===== src/rtl/instr_fetch.sv =====
// instr_fetch: reads the opcode byte at pc from program memory, reads the
// immediate byte at pc+1 when the decoder asks for one, and offers the
// instruction to the decoder/datapath. A flush abandons the instruction in
// flight. A memory request that has already been raised is always carried
// through to its ack; the data is discarded if a flush has intervened.
//
// Handshakes:
//   memory  : mem_req/mem_addr are held stable until mem_ack is seen high on
//             a rising edge; mem_ack may arrive in the same cycle mem_req rises.
//   consumer: the instruction transfers on a rising edge where instr_valid and
//             instr_ready are both high. instr_valid is forced low during a
//             flush cycle, so a flush always wins over a transfer. While
//             instr_valid is high and unaccepted, instr/imm/instr_pc do not move.
module instr_fetch #(
    parameter int WIDTH = 8
) (
    input  logic             clk,
    input  logic             rst,
    input  logic [WIDTH-1:0] pc,
    input  logic             rimm,
    input  logic             flush,
    output logic             mem_req,
    output logic [WIDTH-1:0] mem_addr,
    input  logic             mem_ack,
    input  logic [WIDTH-1:0] mem_rdata,
    output logic [WIDTH-1:0] instr,
    output logic [WIDTH-1:0] imm,
    output logic [WIDTH-1:0] instr_pc,
    output logic             instr_valid,
    input  logic             instr_ready,
    output logic [2:0]       state_dbg
);

    typedef enum logic [2:0] {
        S_OP    = 3'd0,
        S_DEC   = 3'd1,
        S_IMM   = 3'd2,
        S_ISSUE = 3'd3,
        S_DRAIN = 3'd4
    } state_t;

    state_t           state;
    logic [WIDTH-1:0] drain_addr;
    logic [WIDTH-1:0] imm_addr;

    // The immediate lives at the next address, wrapping at the top of memory.
    assign imm_addr  = instr_pc + WIDTH'(1);
    assign state_dbg = state;

    // Memory request decode; the request is held off while reset is asserted.
    always_comb begin
        mem_req  = 1'b0;
        mem_addr = pc;
        case (state)
            S_OP: begin
                mem_req  = rst;
                mem_addr = pc;
            end
            S_IMM: begin
                mem_req  = rst;
                mem_addr = imm_addr;
            end
            S_DRAIN: begin
                mem_req  = rst;
                mem_addr = drain_addr;
            end
            default: begin
                mem_req  = 1'b0;
                mem_addr = pc;
            end
        endcase
    end

    // Offer the instruction only when nothing is flushing it this cycle.
    always_comb begin
        instr_valid = (state == S_ISSUE) && !flush;
    end

    // Fetch sequencing: opcode, optional immediate, issue, and flush recovery.
    always_ff @(posedge clk or negedge rst) begin
        if (!rst) begin
            state      <= S_OP;
            instr      <= '0;
            imm        <= '0;
            instr_pc   <= '0;
            drain_addr <= '0;
        end else begin
            case (state)
                S_OP: begin
                    if (flush) begin
                        // The pending opcode read must still complete.
                        if (!mem_ack) begin
                            drain_addr <= pc;
                            state      <= S_DRAIN;
                        end else begin
                            state <= S_OP;
                        end
                    end else if (mem_ack) begin
                        instr    <= mem_rdata;
                        instr_pc <= pc;
                        state    <= S_DEC;
                    end
                end
                S_DEC: begin
                    if (flush) begin
                        state <= S_OP;
                    end else if (rimm) begin
                        state <= S_IMM;
                    end else begin
                        state <= S_ISSUE;
                    end
                end
                S_IMM: begin
                    if (flush) begin
                        if (!mem_ack) begin
                            drain_addr <= imm_addr;
                            state      <= S_DRAIN;
                        end else begin
                            state <= S_OP;
                        end
                    end else if (mem_ack) begin
                        imm   <= mem_rdata;
                        state <= S_ISSUE;
                    end
                end
                S_ISSUE: begin
                    if (flush) begin
                        state <= S_OP;
                    end else if (instr_ready) begin
                        state <= S_OP;
                    end
                end
                S_DRAIN: begin
                    // Read data returned here belongs to an abandoned fetch.
                    if (mem_ack) begin
                        state <= S_OP;
                    end
                end
                default: begin
                    state <= S_OP;
                end
            endcase
        end
    end

endmodule

===== config.mk =====
export PLATFORM = ihp-sg13g2
export DESIGN_NAME = instr_fetch
export DESIGN_NICKNAME = d
export VERILOG_FILES = /design/src/rtl/instr_fetch.sv
export SDC_FILE = /design/constraint.sdc
export NUM_CORES = 1
export LEC_CHECK = 0
export BUFFER_PORTS_ARGS = -buffer_cell sg13g2_buf_1
export CAP_MARGIN = 30
export CORE_MARGIN = 17
export CORE_UTILIZATION = 34
export DETAILED_ROUTE_END_ITERATION = 6
export GPL_TIMING_DRIVEN = 0
export PLACE_DENSITY = 0.66
export SETUP_SLACK_MARGIN = 0.4
export SLEW_MARGIN = 10
export SYNTH_ARGS = -nofsm -noshare
export SYNTH_HDL_FRONTEND = slang
export SYNTH_SLANG_ARGS = --single-unit

===== constraint.sdc =====
create_clock -name clk -period 2.4 [get_ports clk]
set_clock_uncertainty 0.05 [all_clocks]
set_input_delay 0.12 -clock clk [delete_from_list [all_inputs] [get_ports clk]]
set_output_delay 0.12 -clock clk [all_outputs]
set_load 0.02 [all_outputs]

After elaboration in Yosys (flattened, before gate mapping):

Index checks and enable logic that the tools add are counted.

* bits in registers: 35
* input bits: 22
* output and inout bits: 37
* word-level logic and storage cells: 46

* add/sub/neg operators: 1
* equal/unequal tests: 12
* muxes and demuxes: 18
* bitwise operators: 1
* reduce and logical (&&, ||, !) cells: 9

Operators by type and width (count)
* 8-bit two-way mux: 4
* 8-bit one-hot mux with 2 select lines: 2
* 3-bit two-way mux: 8
* 3-bit one-hot mux with 5 select lines: 1
* 2-bit != test (second input constant): 5
* 3-bit != test (second input constant): 3
* 8-bit by 1-bit adder with 8-bit output (second input constant): 1
* 3-bit by 2-bit equality test with 1-bit output (second input constant): 2
* 3-bit AND reduction: 2
* 5-bit AND reduction: 1
* 4-bit AND reduction: 1
* 3-bit by 1-bit equality test with 1-bit output (second input constant): 1
* 3-bit equality test (second input constant): 1
* 3-bit zero test: 1
* 3-bit OR reduction: 1
* 1-bit two-way mux: 2
* 2-bit two-way mux: 1
* 2-bit nonzero test: 1
* 1-bit logical AND: 1
* 1-bit zero test: 1
* 1-bit inverter: 1

Depth between registers and ports, before layout:

Gate-level depths: netlist (run 1).

* word-level depth: 4
* gate-level depth with buffers: 5

Least setup slack after synthesis (run 1):

OpenSTA, ideal clock, no wires.

* path type: flip-flop to output port
* start: reg instr_pc[1]
* end: out mem_addr[6]
* data arrival time: 0.918 ns
* required time: 2.230 ns
* setup slack: 1.312 ns
* stages on the path, launching flop included: 5
* path through: dfrbpq_1 -> nand4_1 -> or3_1 -> and2_1 -> o21ai_1

* word-level cells in the longest chain between the ends: 2

RTL lines
* from (decl): line 28 `output logic [WIDTH-1:0] instr_pc,`
* from (signal assigned): line 100 `instr_pc <= pc;`
* 8-bit by 1-bit adder with 8-bit output: line 47 `assign imm_addr = instr_pc + WIDTH'(1);`
* 8-bit one-hot mux with 2 select lines: line 54 `case (state)`
* to (decl): line 23 `output logic [WIDTH-1:0] mem_addr,`

Every way passes these cells.

Worst setup path in the final report (run 1):

* start: reg state[1] (netlist: state_dbg[1])
* end: out mem_addr[7]

* word-level cells in the longest chain between the ends: 2

RTL lines
* from (decl): line 42 `state_t state;`
* from (signal assigned): line 82 `state <= S_OP;`
* from (signal assigned): line 94 `state <= S_DRAIN;`
* from (signal assigned): line 96 `state <= S_OP;`
* 3-bit equality test or 3-bit by 2-bit equality test with 1-bit output (tied branches): line 54
* 8-bit one-hot mux with 2 select lines *: line 54

Mark *: on every way between the ends. The rest lies on a longest branch, timed or not.

==> results of run 1 <==
[path summary, 6_finish.rpt]
kind                            slack, ns  depth (start not counted)           from       endpoint
worst max-delay path                 0.87                          8   state_dbg[1]    mem_addr[7]
max in group asynchronous            1.78                          3            rst         imm[6]
worst min-delay path                 0.05                          2   mem_rdata[0]         imm[0]
min in group asynchronous            0.23                          2            rst       instr[7]
worst max register to register       1.09                          7   state_dbg[1]       instr[6]
worst min register to register       0.24                          2  drain_addr[5]  drain_addr[5]
[per-layer routing]
| layer | GRT usage, % | vias up | share of wire, % |
|---|---|---|---|
| Metal5 | 0 | - | 0 |
| Metal4 | 0 | 0 | 2.0 |
| Metal3 | 8.09 | 18 | 41 |
| Metal2 | 15.3 | 677 | 57 |
| Metal1 | - | 789 | - |
[area by class of cell]
class	count	area, um2	share of cell area (%)
Buffer	8	102	2.60
Timing Repair Buffer	70	508	13.0
Clock buffer	9	131	3.35
Clock inverter	5	27.2	0.697
Multi-Input combinational cell	118	1370	35.2
Inverter	9	49.0	1.25
Sequential cell	35	1710	43.9
[registers in the layout, summed over array words and instances, names as in the netlist]
signal,cells
instr,8
imm,8
drain_addr,8
instr_pc,8
state_dbg,3
[placed cells by master, fill, tap and decap left out, drive strengths merged]
cell type / instances
nor4: 1
and3: 3
a22oi: 8
nand3: 9
nor3: 6
and4: 1
and2: 3
mux2: 28
nand2: 20
nand2b: 3
xor2: 1
nand4: 2
o21ai: 11
or3: 1
inv: 14
a221oi: 2
nor2: 6
a21o: 1
xnor2: 3
buf: 87
a21oi: 5
dfrbpq: 35
or2: 4
[metrics by stage]
stage                     cell area (um2)  power [mW]  cells  util [%]
after detailed placement             3750        1.49    240      40.9
final                                3900        1.75    254      42.6
after CTS                            3900        1.77    254      42.6
after global routing                 3900        1.85    254      42.6
after floorplan                      3240        1.33    170         -
after global placement               3660        1.47    228      39.9
[cells by family after synthesis]
group | Yosys count | synth area share, %
AOI/OAI and AO/OA | 27 | 8.45
xor gates and xnor gates | 4 | 1.79
buffers and inverters | 17 | 4.65
DFF | 35 | 52.9
muxes | 28 | 15.7
and+or+nand+nor | 59 | 16.5
[power breakdown]
| part | switching, mW | internal (mW) | total [mW] |
|---|---|---|---|
| clock network | 0.137 | 0.143 | 0.281 |
| registers | 0.0734 | 0.995 | 1.07 |
| logic | 0.232 | 0.173 | 0.405 |
| total | 0.442 | 1.31 | 1.75 |
[cells in the mapped netlist, drive strengths merged]
master,count
nand2b,3
a221oi,2
or2,4
dfrbpq,35
nand3,9
o21ai,11
or3,1
a21o,1
nand4,2
a21oi,5
nor3,6
xnor2,3
buf,8
nand2,20
inv,9
nor4,1
and2,3
mux2,28
a22oi,8
xor2,1
and4,1
nor2,6
and3,3
==> out/summary.txt, run 1 <==
status: complete, no violations
worst setup slack after layout: 0.865 ns
clk sink count: 35
layout cell share with drive strength beyond 1: 8.27%
H-tree depth: 3
CTS Buffer Depth: 2
chip width: 132 um
Mapped Area: 0.00324 mm2
pwr dens: 449 mW/mm2
routed wl Metal4: 133 um
pins over their fanout limit: 0
Metal2 wire length: 3820 um
initial antenna violation count: 0
IO Count: 59
global-route wire length before repair: 10700 um
final hold vios: 0
fin crit period: 1.53 ns
First DRT Iteration DRCs: 70
MaxCap Viol Count: 0
Routability Congestion: 0.499
Min-Delay Path Class: primary input to flop
Slew @ Worst Pin: 0.286 ns
DRC viols: 0
# port buffers: 58
RSZ-0062 raised after global routing: false
DRT Wirelength: 6740 um
Critical Path Sink Type: output pin
vias in the first global route: 1607
synth top area cells: dfrbpq_1 53%, mux2_1 16%, nand2_1 4.5%
pre-CTS setup slack: 1.08 ns
n_diodes: 0
Crit path arrival time: 1.36 ns
Root Driver: buf_4
Overflow after GRT: 0
Avg WL per Cell: 26.5 um
Min Hold Slack: 0.0520 ns
FF+latch count, synth: 35
remaining antenna violation count: 0
peak supply drop: 3160 uV
Filler cells: 583
total CTS buffers: 9
sequential fraction of the synthesis area: 52.9%
Syn Area/Cell: 19.1 um2
Crit Path Max Fanout: 8
fmax: 652 MHz
Crit path buffers/inverters: 4
Crit path top cell by count: buf_1
worst setup path class: flop to output pin
Setup TNS: 0 ns
worst-path cell chain: buf_1 > nand2b_2 > nor2_2 > buf_2 > buf_1 > o21ai_1 > nand2_1 > buf_1
post-CTS resize count: 0
nets@finish: 273
Worst setup SP type: flop
die area: 0.0173 mm2
number of iterations in the first detailed-routing pass: 4
Leakage: 345 nW
area delta synth->final: 20.6%
starting density of the core: 35.3%
Critical Path RT: 2.23 ns
max_slew headroom: 88.6%
CTS tree: done
Setup violations, final: 0
Well-Tap Cells: 0
DR WL Metal3: 2780 um
Worst-path clk slew: 0.04 ns
top cell type's share of synthesized area: 52.9%
Core Region: 0.00916 mm2
via count: 1484
Period Utilization, post-route: 63.9%
Syn Nets: 192
Skew-Pair Late Insertion Delay: 0.22 ns
CP peak stage delay: 0.19 ns
yosys warns: 1
GR Util All Layers: 5.62%
Via density: 5.84
FP Rows: 25
cells after synthesis: 170
largest area contributor in the netlist: dfrbpq_1
slowest cell on the critical path: dfrbpq_1
setup bufs post-CTS: 0
CTS Hold Bufs: 0
Yosys cell types: 28
DP Wirelength: 5390 um
chip height: 132 um
cell family with the largest share of critical-path delay: buffers and inverters
largest net degree at the start of global routing: 9
Slew Viols, Final: 0
Power figures use the tool's default switching activity.
==> run 2, diff against run 1 <==
- ABC_AREA: default -> 1
- PLACE_DENSITY: 0.66 -> 0.68
- clock period: 2.4 -> 1.35 ns (I/O delays scaled with it)
==> run 2 against run 1 <==
  * The run now ends with negative setup slack unresolved
  * Cell count rose by 47%
  * Critical path depth fell by 1
  * Sequential share of layout area is 11 points lower
  * Largest power group unchanged
  * Worst setup slack worse by 0.89 ns
  * Global-route usage grew 2.0 points
  * Critical endpoint unchanged
==> out/summary.txt, run 2 <==
Well-Tap Cells: 0 (unchanged)
pins over their fanout limit: 0 (unchanged)
Critical Path RT: 1.23 ns (-1.00 ns)
worst-path cell chain: nand3_1 > nor3_2 > nand3_1 > nand2b_2 > nand3_1 > nand2_1 > buf_2
Via density: 5.66 (-3.1%)
# port buffers: 58 (unchanged)
layout cell share with drive strength beyond 1: 29.5% (+21 points)
Period Utilization, post-route: 102%
remaining antenna violation count: 0 (unchanged)
FF+latch count, synth: 35 (unchanged)
Worst-path clk slew: 0.04 ns (about the same)
CTS tree: done
First DRT Iteration DRCs: 196 (+180%)
top cell type's share of synthesized area: 54.2% (+1.2 points)
DRT Wirelength: 9600 um (+42%)
Worst setup SP type: flop
Syn Area/Cell: 14.9 um2 (-22%)
DP Wirelength: 5830 um (+8.2%)
peak supply drop: 9470 uV (+200%)
total CTS buffers: 9 (unchanged)
Slew Viols, Final: 0 (unchanged)
nets@finish: 390 (+43%)
yosys warns: 1 (unchanged)
Mapped Area: 0.00316 mm2 (-2.3%)
GR Util All Layers: 7.63% (+2.0 points)
H-tree depth: 3 (unchanged)
worst setup slack after layout: -0.0260 ns (-0.891 ns)
fmax: 727 MHz
ys flop type: dfrbpq_1
Avg WL per Cell: 25.7 um (-3.0%)
commonest cells after routing, fill and taps aside: 91 x buf_1, 32 x inv_1, 29 x dfrbpq_1
status: finished with violations
total power: 4.18 mW (+140%)
sequential fraction of the synthesis area: 54.2% (+1.2 points)
Post-DP Area: 0.00372 mm2 (-0.58%)
starting density of the core: 34.9% (-0.47 points)
largest net degree at the start of global routing: 9 (unchanged)
RSZ-0062 raised after global routing: true
chip width: 130 um (-0.86%)
Crit Path Max Fanout: 3 (-5)
CP peak stage delay: 0.20 ns (about the same)
global-route wire length before repair: 14200 um (+34%)
filler-free cell count of the finished design: 373 (+47%)
IO Count: 59 (unchanged)
final instance area: 0.00525 mm2 (+34%)
clk sink count: 35 (unchanged)
area delta synth->final: 65.8%
Crit path top cell by count: nand3_1
most numerous cell in the Yosys netlist: inv_1
cells after synthesis: 212 (+25%)
initial antenna violation count: 0 (unchanged)
vias in the first global route: 2066 (+29%)
chip height: 130 um (-0.86%)
largest area contributor in the netlist: dfrbpq_1
Root Driver: buf_4
Skew-Pair Late Insertion Delay: 0.23 ns (about the same)
routed wl Metal4: 1040 um (+680%)
final hold vios: 0 (unchanged)
CTS Buffer Depth: 2 (unchanged)
Core Region: 0.00907 mm2 (-0.99%)
Metal2 wire length: 4890 um (+28%)
Setup violations, final: 1 (+1)
pre-CTS setup slack: 0.122 ns (-0.956 ns)
Routability Congestion: 0.501 (+0.44%)
Leakage: 289 nW (-16%)
Syn Nets: 234 (+22%)
n_diodes: 0 (unchanged)
MaxCap Viol Count: 0 (unchanged)
fin crit period: 1.38 ns
Overflow after GRT: 0 (unchanged)
via count: 2111 (+42%)
Placed Cells: 284 (+18%)
failing checks: negative setup slack
slowest cell on the critical path: dfrbpq_2
most common cell after layout, fill and taps aside: buf_1
worst setup path class: flop to output pin
DR WL Metal3: 3670 um (+32%)
die area: 0.0170 mm2 (-1.7%)
Yosys cell types: 21 (-25%)
pwr dens: 797 mW/mm2 (+78%)
max_slew headroom: 90.2% (+1.6 points)
Min-Delay Path Class: primary input to flop
Slew @ Worst Pin: 0.246 ns (-0.0398 ns)
number of iterations in the first detailed-routing pass: 4 (unchanged)
FP Rows: 25 (unchanged)
Post-synth top cells: 36 x inv_1, 35 x dfrbpq_1, 34 x nand2_1
Crit path arrival time: 1.26 ns (-0.10 ns)
synth top area cells: dfrbpq_1 54%, nand2_1 7.8%, o21ai_1 6.9%
DRC viols: 0 (unchanged)
Critical Path Sink Type: output pin
run 2: changes by cell type after synthesis, moves of 3 or more:
cell and delta:
nand2b_1 +3, or2_1 -4, a21oi_1 +10, and3_1 -3
nor2_2 -3, buf_1 +3, nand2_1 +14, inv_1 +27
mux2_1 -26, o21ai_1 +13, xnor2_1 -3, and2_1 -3
nand3_1 +8, nor2_1 +12
run 2: worst max-delay path, delay by kind of cell (launching register included):
| family | cells | cell delay, ns |
|---|---|---|
| DFF | 1 | 0.20 |
| and+or+nand+nor | 6 | 0.73 |
| buffers and inverters | 1 | 0.11 |
run 2: timing repair:
item	4_1_cts	5_1_grt
setup buffers	48	12
hold endpoints to repair	20	0
hold buffers	13	0
pin swaps	18	17
endpoints found under the setup margin	43	45
gates resized for setup	77	44
run 2: report_power, final:
group	switching, mW	internal [mW]
clock network	0.273	0.272
registers	0.168	1.97
logic	0.825	0.678
run 2: area by class of cell:
| cell class | count | area [um2] |
|---|---|---|
| plain buffers | 9 | 169 |
| clock buffers | 11 | 145 |
| clock inverters | 5 | 27.2 |
| fillers | 469 | 3830 |
| inverters | 37 | 230 |
| multi-input cells | 131 | 1290 |
| flip-flops and latches | 35 | 1730 |
| repair buffers | 145 | 1660 |
run 2: routing by layer:
| metal | up-vias | part of all wire (%) | track usage [%] |
|---|---|---|---|
| Metal1 | 1045 | - | - |
| Metal2 | 921 | 51 | 20.7 |
| Metal3 | 145 | 38 | 10.5 |
| Metal4 | 0 | 11 | 0.831 |
| Metal5 | - | 0 | 0 |
run 2: stage by stage:
stage               utilization, %  setup TNS [ns]  hold slack (ns)
finish                        57.8         -0.0260           0.0143
global route                  57.8          -0.320           0.0140
CTS                           53.8               0          0.00575
detailed placement            41.1               0            0.211
global placement              39.9               0            0.204
floorplan                        -               0            0.115
run 2: cell families after synthesis:
| family | after synthesis | synth area share (%) |
|---|---|---|
| AO/OA/AOI/OAI | 47 | 14.0 |
| buffers and inverters | 46 | 9.12 |
| flip-flops | 35 | 54.2 |
| AND/OR/NAND/NOR | 82 | 21.5 |
| multiplexers | 2 | 1.15 |
run 2: worst paths after layout:
check,from,endpoint,slack (ns),cells past startpoint
setup / recovery,instr_pc[0],mem_addr[7],-0.03,7
hold / removal,pc[4],instr_pc[4],0.01,3
setup reg to reg,instr_pc[0],drain_addr[6],0.01,10
hold reg to reg,instr[0],instr[0],0.24,2
max in group asynchronous,rst,imm[2],0.57,4
min in group asynchronous,rst,instr_pc[0],0.10,2
